===== src/rtl/definitions.sv =====
// definitions: slot-count macros NUM_DEV / NUM_DEV_BITS for chain_probe.
// Slots are numbered 0..NUM_DEV; no ports.
`ifndef CHAIN_PROBE_DEFINITIONS_SV
`define CHAIN_PROBE_DEFINITIONS_SV
`ifndef NUM_DEV
`define NUM_DEV 3
`endif
`ifndef NUM_DEV_BITS
`define NUM_DEV_BITS 2
`endif
`endif


===== src/rtl/chain_probe_pkg.sv =====
// chain_probe_pkg: shared JTAG constants, probe FSM state enum and TMS map.
// Exports NUM_SLOTS, TLR_LEN, IDCODE_LEN, state_t, tms_of(); no ports.
`include "definitions.sv"

package chain_probe_pkg;

  localparam int NUM_SLOTS  = `NUM_DEV + 1;
  localparam int TLR_LEN    = 5;
  localparam int IDCODE_LEN = 32;

  typedef enum logic [3:0] {
    IDLE,
    TLR,
    RTI,
    SEL_DR,
    CAP_DR,
    SHIFT,
    EXIT1,
    UPD,
    RTI_END,
    DONE
  } state_t;

  function automatic logic tms_of(input state_t s);
    logic v;
    unique case (s)
      RTI, CAP_DR, SHIFT, RTI_END: v = 1'b0;
      default:                     v = 1'b1;
    endcase
    return v;
  endfunction

endpackage


===== src/rtl/probe_slot_check.sv =====
// probe_slot_check: per-slot TDO capture and present decision.
// Ports: clk, rst(n), clr, sample, lsb_en|id_en, tdo -> present [, idcode if CHAIN_PROBE_IDCODE_EN].
module probe_slot_check
  import chain_probe_pkg::*;
#(
  parameter int                 PAT_LEN = 8,
  parameter logic [PAT_LEN-1:0] PATTERN = 8'hA5
) (
  input  logic                  clk,
  input  logic                  rst,
  input  logic                  clr,
  input  logic                  sample,
`ifdef CHAIN_PROBE_IDCODE_EN
  input  logic                  id_en,
  output logic [IDCODE_LEN-1:0] idcode,
`else
  input  logic                  lsb_en,
`endif
  input  logic                  tdo,
  output logic                  present
);

  logic [PAT_LEN-1:0] pat_sr;
  logic               lsb;

  // Every sample is shifted in; only the last PAT_LEN remain.
  always_ff @(posedge clk) begin
    if (!rst || clr) begin
      pat_sr <= '0;
    end else if (sample) begin
      pat_sr <= {tdo, pat_sr[PAT_LEN-1:1]};
    end
  end

`ifdef CHAIN_PROBE_IDCODE_EN
  logic [IDCODE_LEN-1:0] id_sr;

  always_ff @(posedge clk) begin
    if (!rst || clr) begin
      id_sr <= '0;
    end else if (sample && id_en) begin
      id_sr <= {tdo, id_sr[IDCODE_LEN-1:1]};
    end
  end

  assign lsb    = id_sr[0];
  assign idcode = present ? id_sr : '0;
`else
  always_ff @(posedge clk) begin
    if (!rst || clr) begin
      lsb <= 1'b0;
    end else if (sample && lsb_en) begin
      lsb <= tdo;
    end
  end
`endif

  assign present = lsb && (pat_sr == PATTERN);

endmodule


===== src/rtl/chain_probe.sv =====
// chain_probe: JTAG slot discovery; IDCODE LSB + echo pattern per slot.
// Ports: clk, rst(n), start -> tck, tms, tdi[], tdo[] in, active_chains, busy, done
// [, idcodes with CHAIN_PROBE_IDCODE_EN].
`include "definitions.sv"

module chain_probe
  import chain_probe_pkg::*;
#(
  parameter int                 PAT_LEN = 8,
  parameter logic [PAT_LEN-1:0] PATTERN = 8'hA5
) (
  input  logic                   clk,
  input  logic                   rst,
  input  logic                   start,
  output logic                   tck,
  output logic                   tms,
  output logic [`NUM_DEV:0]      tdi,
  input  logic [`NUM_DEV:0]      tdo,
  output logic [`NUM_DEV:0]      active_chains,
  output logic                   busy,
  output logic                   done
`ifdef CHAIN_PROBE_IDCODE_EN
  ,
  output logic [32*(`NUM_DEV+1)-1:0] idcodes
`endif
);

  localparam int TOT = IDCODE_LEN + PAT_LEN;
  localparam int CW  = $clog2(TOT + 1);
  localparam logic [TOT-1:0] SEQ = {PATTERN, {IDCODE_LEN{1'b0}}};

  state_t               state;
  state_t               nxt;
  logic [2:0]           cnt;
  logic [CW-1:0]        bit_cnt;
  logic [TOT-1:0]       tdi_sr;
  logic                 tdi_bit;
  logic                 running;
  logic                 accept;
  logic                 sample;
  logic [NUM_SLOTS-1:0] present;

  assign running = (state != IDLE) && (state != DONE);
  assign accept  = start && !busy
                && (state == IDLE || state == DONE);
  // tck is low before the edge that raises it: that is the sample edge.
  assign sample  = running && !tck
                && (state == SHIFT || state == EXIT1);
  assign tdi     = {NUM_SLOTS{tdi_bit}};

  always_comb begin
    nxt = state;
    unique case (state)
      TLR:     if (cnt == 3'(TLR_LEN - 1)) nxt = RTI;
      RTI:     nxt = SEL_DR;
      SEL_DR:  nxt = CAP_DR;
      CAP_DR:  nxt = SHIFT;
      SHIFT:   if (bit_cnt == CW'(TOT - 2)) nxt = EXIT1;
      EXIT1:   nxt = UPD;
      UPD:     nxt = RTI_END;
      RTI_END: nxt = DONE;
      default: nxt = state;
    endcase
  end

  always_ff @(posedge clk) begin
    if (!rst) begin
      state         <= IDLE;
      tck           <= 1'b0;
      tms           <= 1'b1;
      tdi_bit       <= 1'b0;
      cnt           <= '0;
      bit_cnt       <= '0;
      tdi_sr        <= '0;
      active_chains <= '0;
      busy          <= 1'b0;
      done          <= 1'b0;
    end else if (accept) begin
      state         <= TLR;
      tck           <= 1'b0;
      tms           <= tms_of(TLR);
      tdi_bit       <= 1'b0;
      cnt           <= '0;
      bit_cnt       <= '0;
      active_chains <= '0;
      busy          <= 1'b1;
      done          <= 1'b0;
    end else if (state == DONE) begin
      // One settle clk after the last TCK period, then publish.
      if (busy) begin
        busy          <= 1'b0;
        done          <= 1'b1;
        active_chains <= present;
      end
    end else if (running) begin
      tck <= !tck;
      if (tck) begin
        state <= nxt;
        tms   <= tms_of(nxt);
        cnt   <= (state == TLR && nxt == TLR) ? cnt + 3'd1 : '0;
        if (state == CAP_DR) begin
          bit_cnt <= '0;
          tdi_bit <= SEQ[0];
          tdi_sr  <= SEQ >> 1;
        end else if (state == SHIFT) begin
          bit_cnt <= bit_cnt + CW'(1);
          tdi_bit <= tdi_sr[0];
          tdi_sr  <= tdi_sr >> 1;
        end else begin
          tdi_bit <= 1'b0;
        end
      end
    end
  end

`ifdef CHAIN_PROBE_IDCODE_EN
  logic [32*NUM_SLOTS-1:0] id_all;
  logic                    id_en;

  assign id_en   = bit_cnt < CW'(IDCODE_LEN);
  assign idcodes = done ? id_all : '0;
`else
  logic lsb_en;

  assign lsb_en = bit_cnt == '0;
`endif

  for (genvar i = 0; i < NUM_SLOTS; i++) begin : g_slot
    probe_slot_check #(
      .PAT_LEN(PAT_LEN),
      .PATTERN(PATTERN)
    ) u_check (
      .clk     (clk),
      .rst     (rst),
      .clr     (accept),
      .sample  (sample),
`ifdef CHAIN_PROBE_IDCODE_EN
      .id_en   (id_en),
      .idcode  (id_all[32*i +: 32]),
`else
      .lsb_en  (lsb_en),
`endif
      .tdo     (tdo[i]),
      .present (present[i])
    );
  end

endmodule


===== config.mk =====
export PLATFORM = ihp-sg13g2
export DESIGN_NAME = chain_probe
export DESIGN_NICKNAME = d
export VERILOG_FILES = /design/src/rtl/chain_probe_pkg.sv /design/src/rtl/probe_slot_check.sv /design/src/rtl/chain_probe.sv
export VERILOG_INCLUDE_DIRS = /design/src /design/src/rtl
export SDC_FILE = /design/constraint.sdc
export NUM_CORES = 1
export LEC_CHECK = 0
export BUFFER_PORTS_ARGS = -buffer_cell sg13g2_buf_2
export CORE_MARGIN = 20
export CORE_UTILIZATION = 50
export DETAILED_ROUTE_END_ITERATION = 6
export GPL_TIMING_DRIVEN = 0
export HOLD_SLACK_MARGIN = 0.06
export PLACE_DENSITY = 0.67
export SLEW_MARGIN = 20
export SYNTH_ARGS = -nofsm -noshare
export SYNTH_HDL_FRONTEND = slang
export SYNTH_HIERARCHICAL = 1
export SYNTH_SLANG_ARGS = --single-unit

===== constraint.sdc =====
create_clock -name clk -period 1.8 [get_ports clk]
set_input_delay 0.09 -clock clk [delete_from_list [all_inputs] [get_ports clk]]
set_output_delay 0.09 -clock clk [all_outputs]
set_load 0.02 [all_outputs]

=== Yosys cells after proc, flatten, opt, wreduce, memory -nomap -nowiden ===
Cells that the tools add are included.

* Add/subtract/negate cells: 2
* Multiply operators: 0
* Div/mod/pow operators: 0
* Magnitude comparators: 0
* Eq/ne operators: 22
* Shift operators: 0
* Multiplexer cells: 17
* Bitwise operators: 3
* Reduce and logical (&&, ||, !) cells: 32

{| class="wikitable"
|+ Operator list
! operator !! count
|-
| 40-bit two-way mux || 2
|-
| 8-bit == test (second input constant) || 4
|-
| 4-bit case mux with 8 select lines || 1
|-
| 4-bit by 3-bit == test with 1-bit output (second input constant) || 6
|-
| 4-bit by 2-bit == test with 1-bit output (second input constant) || 3
|-
| 4-bit == test (second input constant) || 3
|-
| 6-bit two-way mux || 2
|-
| 1-bit logical AND || 11
|-
| 1-bit two-way mux || 9
|-
| 4-bit by 1-bit == test with 1-bit output (second input constant) || 2
|-
| 4-bit two-way mux || 2
|-
| 2-bit nonzero test || 4
|-
| 6-bit by 1-bit adder with 6-bit output (second input constant) || 1
|-
| 6-bit == test (second input constant) || 1
|-
| 6-bit logical NOT || 1
|-
| 3-bit AND reduction || 2
|-
| 5-bit AND reduction || 1
|-
| 4-bit logical NOT || 1
|-
| 4-bit inequality test (second input constant) || 1
|-
| 2-bit AND reduction || 2
|-
| 4-bit AND reduction || 1
|-
| 4-bit nonzero test || 1
|-
| 4-bit OR reduction || 1
|-
| 3-bit by 1-bit adder with 3-bit output (second input constant) || 1
|-
| 7 further kinds || 13
|}

* Register bits after elaboration: 98
* Bits in latches: 0
* Memory bits (writable): 0
* Bits in read-only memories: 0
* Output and inout port bits: 12
* Word-level logic and storage cells: 95
* Memories kept: 0

=== Longest topological paths before layout ===
Gate-level depths: netlist of the first run.

* Depth after elaboration: 7
* Mapped depth: 8

=== Modules after synthesis ===
The synthesis of the first run kept the hierarchy.

{| class="wikitable"
|+ By module, submodules not included
! module !! times used !! cells an instance !! area each (µm²) !! seq. area each (µm²)
|-
| chain_probe || 1 || 287 || 5273.1 || 2988.3
|-
| probe_slot_check || 4 || 45 || 798.3 || 440.9
|}

=== Worst setup path after synthesis of the first run ===
Ideal clock, no wire load.

* Path kind: register -> register
* Start point: register state[0]
* End point: register g_slot[0].u_check.lsb
* Setup time: 0.126 ns
* Data arrival time: 1.416 ns
* Data required time: 1.674 ns
* Slack: 0.258 ns
* Stages on the path, launching flop included: 9
* Buffers on the path: 4
* Period minus slack after synthesis: 1.542 ns
* Cells stage by stage: dfrbpq_1 -> buf_8 -> buf_1 -> xnor2_1 -> nor4_1 -> buf_8 -> buf_8 -> nand3_1 -> a21oi_1

* Cells in the longest elaborated chain, start to end: 5
* Elaborated cells between the ends (all ways): 14

{| class="wikitable"
|+ Ends and longest elaborated chain
! item !! line !! RTL
|-
| start: declaration || chain_probe.sv:32 || <nowiki>state_t state;</nowiki>
|-
| start signal: assignment || chain_probe.sv:98 || <nowiki>state <= nxt;</nowiki>
|-
| 4-bit inequality test or 4-bit nonzero test (tied branches) || chain_probe.sv:43 || <nowiki>assign running = (state != IDLE) && (state != DONE);</nowiki>
|-
| 1-bit logical AND || chain_probe.sv:43 ||
|-
| 1-bit logical AND || chain_probe.sv:47 || <nowiki>assign sample = running && !tck</nowiki>
|-
| 1-bit logical AND (*) || chain_probe.sv:48 || <nowiki>&& (state == SHIFT || state == EXIT1);</nowiki>
|-
| net sample || chain_probe.sv:40 || <nowiki>logic sample;</nowiki>
|-
| 1-bit logical AND (*) || probe_slot_check.sv:52 || <nowiki>end else if (sample && lsb_en) begin</nowiki>
|-
| end signal: assignment || probe_slot_check.sv:53 || <nowiki>lsb <= tdo;</nowiki>
|-
| end: declaration || probe_slot_check.sv:24 || <nowiki>logic lsb;</nowiki>
|}

The timed path passes the listed nets; every way through them passes the cells marked *.
A chain may end at the register's enable or synchronous reset.

=== Worst setup path after layout of the first run ===
* Start point: register state[0]
* End point: register g_slot[0].u_check.pat_sr[6]

* Cells in the longest elaborated chain, start to end: 4
* Elaborated cells between the ends (all ways): 13

{| class="wikitable"
|+ Ends and longest elaborated chain
! item !! line !! RTL
|-
| 4-bit inequality test or 4-bit nonzero test (tied branches) || chain_probe.sv:43 ||
|-
| 1-bit logical AND || chain_probe.sv:43 ||
|-
| 1-bit logical AND || chain_probe.sv:47 ||
|-
| 1-bit logical AND (*) || chain_probe.sv:48 ||
|-
| net sample || chain_probe.sv:40 ||
|-
| end signal: assignment || probe_slot_check.sv:31 || <nowiki>pat_sr <= {tdo, pat_sr[PAT_LEN-1:1]};</nowiki>
|-
| end: declaration || probe_slot_check.sv:23 || <nowiki>logic [PAT_LEN-1:0] pat_sr;</nowiki>
|}

Marks and branches as above.

==> flow_metrics.py, run 1 <==
metrics = {
    "timing": {
        "clock_skew_ns": 0.003168,
        "grt_setup_unrepaired": "no",
        "slew_headroom_pct": 65.69,
        "setup_slack_ns": 0.1350,
        "finalCritPeriodShare_pct": 92.50,
        "tns_ns": 0,
        "setup_viol": 0,
        "hold_viol_final": 0,
        "period_minus_slack_ns": 1.665,
        "fmax_mhz": 600.6,
        "worst_pin_slew_ns": 0.8603,
        "slew_viol_final": 0,
        "drv_fanout": 1,
    },
    "finish": {
        "antenna_cells": 0,
        "fillers": 812,
        "fin_util_pct": 63.03,
        "nets": 645,
        "multi_input_area_mm2": 0.003092,
        "layout-drive-gt1-share_pct": 13.36,
        "seq_area_mm2": 0.004752,
        "postLayoutCellArea_mm2": 0.01019,
        "area_growth_syn_to_layout_pct": 20.33,
    },
    "clock_tree": {
        "numCtsBuffers": 17,
        "clk_latency_ns": 0.34,
        "cts_tree": "done",
        "cts_root_buf": "buf_4",
        "h-tree-depth": 4,
        "clk_pin_slew_ns": 0.04,
        "clock-sinks": 97,
        "clock_path_buffers": 2,
    },
    "drt": {
        "vias": 3474,
        "drtIter0Drc": 163,
        "ant_nets": 0,
        "drc_errors": 0,
        "wl_per_cell_um": 19.46,
        "dr.pass1.iters": 4,
        "wl_um": 12670,
        "vias_per_cell": 5.336,
    },
    "global_routing": {
        "grt_overflow": 0,
        "antenna_found_initial": 0,
        "grt_max_degree": 17,
        "grt_pass1_wl_um": 21440,
        "gr-usage-all-layers_pct": 6.320,
        "grt_pass1_vias": 3660,
    },
    "floorplan": {
        "core_mm2": 0.01617,
        "die_area_mm2": 0.02895,
        "die_height_um": 170.1,
        "start_util_pct": 52.38,
        "dieWidth_um": 170.1,
        "ios": 19,
        "rows": 33,
        "num_tap_cells": 0,
    },
    "setup_path": {
        "critPathMostFrequentCell": "buf_8",
        "cp_slowest_cell": "nor4_2",
        "endpoint_kind": "flip-flop",
        "startpoint_type": "flip-flop",
        "critPathMaxFanout": 8,
        "cpPeakStageDelay_ns": 0.19,
        "required_ns": 2.01,
        "critical_path_class": "reg -> reg",
        "worstPathArrival_ns": 1.88,
        "path_cells": "buf_8, buf_1, buf_2, xnor2_1, nor4_2, buf_8, buf_8, buf_1, buf_8, buf_1, nand2_1, a21oi_1",
    },
    "logic_synthesis": {
        "syn_inst": 467,
        "syn_area_mm2": 0.008468,
        "ys.warnings.count": 7,
        "ys_seq_elements": 97,
        "synth.distinct_cells": 35,
        "ys_seq_area_share_pct": 56.13,
        "synth_area_per_cell_um2": 18.13,
    },
    "placement": {
        "dpl_worst_slack_ns": -0.4733,
        "io_buffers": 18,
        "place_congestion": 0.4531,
        "placed_area_mm2": 0.009531,
        "dp_hpwl_um": 9404,
    },
    "power": {
        "vdd_ir_drop_max_mv": 6.923,
        "pwr_density_cell_mw_per_mm2": 423.7,
        "p_leak_uw": 0.4302,
    },
    "run_status": {
        "status": "finished with violations",
        "violations": "fanout limit",
    },
    "flow_run": {
        "drv_cap": 0,
    },
    "hold_path": {
        "hp-class": "reg -> reg",
    },
}
registers in the layout, indices dropped and copies added (netlist names):
| signal | flops |
|---|---|
| active_chains | 4 |
| g_slot.u_check/pat_sr | 32 |
| tck | 1 |
| busy | 1 |
| bit_cnt | 6 |
| g_slot.u_check/lsb | 4 |
| done | 1 |
| tdi_bit | 1 |
| tms | 1 |
| cnt | 3 |
| state | 4 |
| tdi_sr | 39 |
cells in the mapped netlist:
master | n | share of area (%)
dfrbpq_1 | 97 | 56
a21oi_1 | 49 | 5.3
nand2_1 | 43 | 3.7
nor2_1 | 43 | 3.7
a22oi_1 | 37 | 4.7
nand2b_1 | 35 | 3.8
nand3_1 | 18 | 1.9
buf_8 | 16 | 4.5
inv_1 | 14 | 0.90
o21ai_1 | 14 | 1.5
buf_1 | 12 | 1.0
nor2b_1 | 9 | 0.96
and2_1 | 8 | 0.86
nand3b_1 | 7 | 1.1
nand4_1 | 7 | 0.90
mux2_1 | 6 | 1.3
a21oi_2 | 5 | 0.86
nor2_2 | 5 | 0.64
nor4_2 | 5 | 1.3
tiehi | 5 | 0.43
a221oi_1 | 4 | 0.69
buf_2 | 4 | 0.43
nand2b_2 | 4 | 0.69
and4_1 | 3 | 0.51
nor4_1 | 3 | 0.39
xnor2_1 | 3 | 0.51
and3_1 | 2 | 0.30
nand2_2 | 2 | 0.26
a21o_1 | 1 | 0.15
and2_2 | 1 | 0.13
buf_4 | 1 | 0.17
inv_2 | 1 | 0.086
nor3_1 | 1 | 0.11
or2_1 | 1 | 0.11
or3_1 | 1 | 0.15
through the flow:
step | instances | total power (µW) | hold slack (ns)
after global placement | 577 | 3084 | 0.2650
after detailed placement | 609 | 3095 | 0.2727
after CTS | 648 | 4346 | 0.2921
after global routing | 651 | 4447 | 0.2952
final | 651 | 4318 | 0.2955
after floorplan | 559 | 3050 | 0.1929
path summary, 6_finish.rpt:
check / start / endpoint / slack [ns] / cells after the start
max: state[0] / g_slot[0].u_check/pat_sr[6] / 0.13 / 12
min: g_slot[1].u_check/lsb / g_slot[1].u_check/lsb / 0.30 / 2
max reg2reg: state[0] / g_slot[0].u_check/pat_sr[6] / 0.13 / 12
min reg2reg: g_slot[1].u_check/lsb / g_slot[1].u_check/lsb / 0.30 / 2
routing by layer:
layer	track usage [%]	share of wire, %	wire length, µm	vias up
Metal5	0	0	0	-
Metal4	0	1.4	173	0
Metal3	9.234	40	5105	35
Metal2	16.98	58	7386	1492
Metal1	-	-	-	1947
worst max-delay path, delay by kind of cell, from the launching register on:
family                 cells  cell delay, ns
flip-flops                 1            0.18
AND/OR/NAND/NOR            2            0.27
XOR/XNOR                   1            0.12
AO/OA/AOI/OAI              1            0.07
buffers and inverters      8            0.89
placed cells by master (no fill, tap or decap), drive strengths merged, types with 2 or more instances in the layout:
cell type and n:
a21oi 54, a221oi 4, a22oi 37, and2 9, and3 2, and4 3, buf 104, dfrbpq 97
dlygate4sd3 6, inv 30, mux2 6, nand2 45, nand2b 39, nand3 18, nand3b 7, nand4 7
nor2 48, nor2b 9, nor4 8, o21ai 14, tiehi 97, xnor2 3
cell families (layout without fill, tap and decap cells):
logic type,Yosys count,count (layout),synth area share [%]
simple gates,198,198,21.39
compound gates,110,110,13.18
flops,97,97,56.13
buf+inv,48,140,7.072
mux,6,6,1.286
other cells,5,97,0.4286
xor+xnor,3,3,0.5143
report_power, final:
group	switching [µW]	internal, µW	total, µW
clock network	545	696	1240
registers	3.65	2920	2920
logic	101	54.8	155
total	650	3670	4320
timing repair:
action                                  4_1_cts  5_1_grt
pin swaps                                     1        2
hold endpoints to repair                     10        0
setup buffers                                 1        3
endpoints found under the setup margin       36       41
resized for setup                             1        4
hold buffers                                  6        0
layout make-up:
cell class,count,area share [%]
Buffer,33,5.057
Clock buffer,17,3.846
Clock inverter,15,0.8013
Inverter,15,0.8191
Multi-Input combinational cell,317,30.34
Sequential cell,97,46.63
Tie cell,97,6.909
Timing Repair Buffer,60,5.591
No activity file was read; power rests on OpenSTA's default activity.
==> inputs of run 2 (changes only) <==
- CORE_ASPECT_RATIO: default -> 0.75
==> flow_metrics.py, run 2 (same netlist as run 1, synthesis figures left out) <==
metrics = {
    "timing": {
        "hold_viol_final": 0,
        "clock_skew_ns": 0.003206,
        "period_minus_slack_ns": 1.690,
        "drv_fanout": 1,
        "tns_ns": 0,
        "worst_pin_slew_ns": 0.5115,
        "slew_headroom_pct": 79.60,
        "setup_viol": 0,
        "fmax_mhz": 591.7,
        "finalCritPeriodShare_pct": 93.90,
        "grt_setup_unrepaired": "no",
        "slew_viol_final": 0,
    },
    "clock_tree": {
        "cts_tree": "done",
        "clock_path_buffers": 2,
        "clk_pin_slew_ns": 0.03,
        "clk_latency_ns": 0.30,
        "numCtsBuffers": 17,
        "clock-sinks": 97,
        "h-tree-depth": 4,
        "cts_root_buf": "buf_8",
    },
    "placement": {
        "dp_hpwl_um": 9541,
        "placedCellCount": 609,
        "io_buffers": 18,
        "place_congestion": 0.4688,
    },
    "run_status": {
        "status": "finished with violations",
        "violations": "fanout limit",
    },
    "drt": {
        "wl_um": 13070,
        "ant_nets": 0,
        "wl_per_cell_um": 20.08,
        "drtIter0Drc": 149,
        "vias": 3525,
        "dr.pass1.iters": 6,
        "vias_per_cell": 5.415,
        "drc_errors": 0,
    },
    "power": {
        "p_leak_uw": 0.4309,
        "p_seq_share_pct": 57.4,
        "pwr_density_cell_mw_per_mm2": 482.7,
        "p_int_uw": 4332,
        "combPwrFrac_pct": 3.1,
        "power_switching_uw": 765.3,
        "p_clk_share_pct": 39.5,
        "p_sw_share_pct": 15.01,
        "vdd_ir_drop_max_mv": 5.235,
    },
    "floorplan": {
        "dieWidth_um": 190.3,
        "start_util_pct": 51.58,
        "die_height_um": 152.7,
        "rows": 29,
        "die_area_mm2": 0.02905,
        "num_tap_cells": 0,
        "ios": 19,
        "core_mm2": 0.01642,
    },
    "finish": {
        "seq_area_mm2": 0.004752,
        "stdcell_count": 651,
        "top_register": "tdi_sr",
        "area_growth_syn_to_layout_pct": 24.73,
        "largest_reg_flops": 39,
        "top_regs": "tdi_sr: 39 flops, g_slot.u_check/pat_sr: 32 flops, bit_cnt: 6 flops",
        "antenna_cells": 0,
        "final_cell_mix": "dfrbpq_1, tiehi, a21oi_1",
        "nets": 645,
        "multi_input_area_mm2": 0.003103,
        "layout-drive-gt1-share_pct": 13.82,
        "fillers": 814,
    },
    "setup_path": {
        "critPathMaxFanout": 8,
        "startpoint_type": "flip-flop",
        "endpoint_kind": "flip-flop",
        "critical_path_class": "reg -> reg",
        "worstPathArrival_ns": 1.86,
        "required_ns": 1.97,
    },
    "global_routing": {
        "grt_overflow": 0,
        "gr-usage-all-layers_pct": 6.323,
        "grt_pass1_wl_um": 21750,
        "grt_max_degree": 17,
        "antenna_found_initial": 0,
        "grt_pass1_vias": 3710,
    },
    "hold_path": {
        "hp-class": "reg -> reg",
    },
    "flow_run": {
        "drv_cap": 0,
    },
}
-- run 2: changes by cell type in the layout (fill, tap and decap cells not counted) --
cell / previous run / this run
buf_1: 41 / 39
buf_2: 26 / 28
buf_16: 0 / 16
nor4_2: 6 / 7
buf_8: 34 / 19
buf_4: 3 / 2
nor4_1: 2 / 1
-- run 2: layout make-up --
cell class,count,area share (%)
Sequential cell,97,44.99
Multi-Input combinational cell,317,29.38
Clock buffer,17,7.095
Tie cell,97,6.666
Timing Repair Buffer,60,5.429
Buffer,33,4.879
Inverter,15,0.7902
Clock inverter,15,0.7731
-- run 2: what timing repair did --
action / 4_1_cts / 5_1_grt
hold buffers: 6 / 0
endpoints found under the hold margin: 11 / 0
endpoints found under the setup margin: 36 / 33
setup buffers: 1 / 3
resized for setup: 2 / 6
pin swaps: 1 / 2
cloned: 0 / 0
-- run 2: worst max-delay path, cell delays in order, from the launching register on --
cell and delay, ns:
dfrbpq_1 0.19, buf_8 0.08, buf_1 0.09, buf_2 0.14, xnor2_1 0.11, nor4_2 0.18
buf_8 0.13, buf_8 0.07, buf_2 0.11, buf_8 0.09, buf_1 0.16, nand3_1 0.12
a21oi_1 0.09
-- run 2: per-stage QoR --
| step | total power [µW] | hold WS [ns] | utilization, % | cell area (µm²) | setup WS (ns) |
|---|---|---|---|---|---|
| final | 5098 | 0.2852 | 64.33 | 10560 | 0.1099 |
| after global routing | 5230 | 0.3058 | 64.33 | 10560 | 0.005679 |
| after CTS | 5131 | 0.2892 | 63.94 | 10500 | 0.05138 |
| after detailed placement | 3094 | 0.2719 | 58.06 | 9531 | -0.5232 |
| after global placement | 3083 | 0.2681 | 56.64 | 9299 | -0.1137 |
| after floorplan | 3050 | 0.1929 | - | 9136 | 0.2583 |
-- run 2: final timing paths --
check	endpoint	cells past startpoint	slack (ns)	startpoint
hold reg to reg	tdi_sr[33]	2	0.29	tdi_sr[34]
setup / recovery	g_slot[2].u_check/lsb	12	0.11	state[0]
hold / removal	tdi_sr[33]	2	0.29	tdi_sr[34]
setup reg to reg	g_slot[2].u_check/lsb	12	0.11	state[0]
-- run 2: routing by layer --
| layer | GRT usage [%] | share of wire (%) | routed length (µm) | vias up |
|---|---|---|---|---|
| Metal3 | 10.27 | 45 | 5824 | 42 |
| Metal1 | - | - | - | 1940 |
| Metal2 | 15.60 | 54 | 7097 | 1543 |
| Metal5 | 0 | 0 | 0 | - |
| Metal4 | 0 | 1.1 | 150 | 0 |
-- run 2: power groups by stage --
stage	combinational, µW	clock, µW	sequential (µW)
after floorplan	93.3	0	2960
after global placement	127	0	2960
after detailed placement	139	0	2950
after CTS	149	2060	2930
after global routing	174	2130	2930
final	157	2010	2930
==> inputs of run 3 (changes only) <==
- BUFFER_PORTS_ARGS: -buffer_cell sg13g2_buf_2 -> default
- DONT_BUFFER_PORTS: default -> 1
- GPL_ROUTABILITY_DRIVEN: default -> 1
- PLACE_DENSITY: 0.67 -> 0.66
==> flow_metrics.py, run 3 (same netlist as run 1, synthesis figures left out) <==
metrics = {
    "timing": {
        "slew_headroom_pct": 78.87,
        "drv_fanout": 1,
        "period_minus_slack_ns": 1.641,
        "worst_pin_slew_ns": 0.5297,
        "hold_viol_final": 0,
        "setup_slack_ns": 0.1590,
        "slew_viol_final": 0,
        "fmax_mhz": 609.4,
        "finalCritPeriodShare_pct": 91.17,
        "grt_setup_unrepaired": "no",
        "clock_skew_ns": 0.003489,
        "setup_viol": 0,
        "hold_slack_ns": 0.1423,
    },
    "setup_path": {
        "worstPathArrival_ns": 1.81,
        "reg2regPathDepth": 12,
        "r2r_end": "g_slot[2].u_check/lsb",
        "critPathMaxFanout": 8,
        "r2r_slack_ns": 0.16,
        "critical_path_class": "reg -> reg",
        "endpoint_kind": "flip-flop",
        "reg2reg_from": "state[0]",
        "startpoint_type": "flip-flop",
        "required_ns": 1.97,
    },
    "flow_run": {
        "drv_cap": 0,
    },
    "global_routing": {
        "grt_overflow": 0,
        "gr-usage-all-layers_pct": 6.316,
        "grt_pass1_vias": 3716,
        "grt_pass1_wl_um": 21570,
        "antenna_found_initial": 0,
        "grt_max_degree": 17,
    },
    "finish": {
        "final_cell_mix": "dfrbpq_1, tiehi, a21oi_1",
        "top_regs": "tdi_sr: 39 flops, g_slot.u_check/pat_sr: 32 flops, bit_cnt: 6 flops",
        "top_register": "tdi_sr",
        "area_growth_syn_to_layout_pct": 22.41,
        "postLayoutCellArea_mm2": 0.01037,
        "largest_reg_flops": 39,
        "antenna_cells": 0,
        "layout-drive-gt1-share_pct": 11.09,
        "nets": 625,
    },
    "power": {
        "p_leak_uw": 0.4387,
        "finalPower_uw": 5088,
        "vdd_ir_drop_max_mv": 3.998,
        "pwr_density_cell_mw_per_mm2": 490.8,
    },
    "clock_tree": {
        "clock_path_buffers": 2,
        "h-tree-depth": 4,
        "numCtsBuffers": 17,
        "clock-sinks": 97,
        "clk_pin_slew_ns": 0.03,
        "cts_tree": "done",
        "clk_latency_ns": 0.30,
        "cts_root_buf": "buf_8",
    },
    "hold_path": {
        "holdCritStartpoint": "start",
        "worstHoldPathCells": 4,
        "hp-class": "in -> reg",
        "min_to": "bit_cnt[2]",
    },
    "floorplan": {
        "rows": 29,
        "num_tap_cells": 0,
        "die_height_um": 152.7,
        "core_mm2": 0.01642,
        "ios": 19,
        "start_util_pct": 51.58,
        "die_area_mm2": 0.02905,
        "dieWidth_um": 190.3,
    },
    "placement": {
        "io_buffers": 0,
        "dpl_worst_slack_ns": -0.5137,
        "place_congestion": 0.4674,
        "dp_hpwl_um": 9578,
        "placed_area_mm2": 0.009360,
    },
    "drt": {
        "wl_per_cell_um": 20.20,
        "ant_nets": 0,
        "drtIter0Drc": 130,
        "wl_metal4_um": 260,
        "wl_um": 12750,
        "wl_metal2_um": 6513,
        "vias_per_cell": 5.534,
        "vias": 3492,
        "wl_metal3_um": 5975,
        "dr.pass1.iters": 4,
        "drc_errors": 0,
    },
    "run_status": {
        "violations": "fanout limit",
        "status": "finished with violations",
    },
}
==> run 3: changes by cell type in the layout (fill, tap and decap cells not counted) <==
cell and change:
buf_8 -1, buf_2 -19
==> run 3: cell type report <==
class                           instances  area, µm²
Timing Repair Buffer                   40      377.4
Multi-Input combinational cell        317       3103
Inverter                               15      83.46
Clock inverter                         15      81.65
Fill cell                             834       6051
Tie cell                               97      704.0
Clock buffer                           17      749.3
Buffer                                 33      515.3
Sequential cell                        97       4752
==> run 3: worst max path at each step <==
stage	slack, ns	from	endpoint	cells after the start
detailed placement	-0.51	state[0]	g_slot[2].u_check/lsb	11
global placement	-0.07	state[0]	g_slot[2].u_check/lsb	8
global route	0.004	state[0]	g_slot[1].u_check/lsb	12
floorplan	0.26	state[0]	g_slot[0].u_check/lsb	8
CTS	0.04	state[0]	g_slot[2].u_check/lsb	12
finish	0.16	state[0]	g_slot[2].u_check/lsb	12
==> run 3: metrics by stage <==
stage / setup TNS (ns) / std cells / util, %
3_3_place_gp: -0.6318 / 559 / 55.65
3_5_place_dp: -14.40 / 590 / 57.02
2_1_floorplan: 0 / 559 / -
6_report: 0 / 631 / 63.14
4_1_cts: 0 / 629 / 62.90
5_1_grt: 0 / 631 / 63.14
==> run 3: what timing repair did <==
item | CTS | global route
setup buffers | 1 | 2
hold buffers | 6 | 0
gates resized for setup | 2 | 5
pin swaps | 1 | 1
endpoints found under the hold margin | 16 | 0
endpoints found under the setup margin | 36 | 38
==> run 3: layer usage <==
| layer | GRT usage (%) | part of all wire [%] |
|---|---|---|
| Metal4 | 0 | 2.0 |
| Metal3 | 11.12 | 47 |
| Metal5 | 0 | 0 |
| Metal2 | 14.48 | 51 |
==> run 3: critical path, stage by stage (launching register included) <==
cell	delay, ns
dfrbpq_1	0.19
buf_8	0.09
buf_1	0.09
buf_2	0.13
xnor2_1	0.10
nor4_2	0.17
buf_8	0.13
buf_8	0.07
buf_2	0.11
buf_8	0.09
buf_1	0.15
nand3_1	0.11
a21oi_1	0.09
==> run 3: power by group <==
part	total, µW	switching, µW	internal (µW)
sequential	2930	10.3	2920
clock	2010	656	1350
combinational	143	94.4	48.9
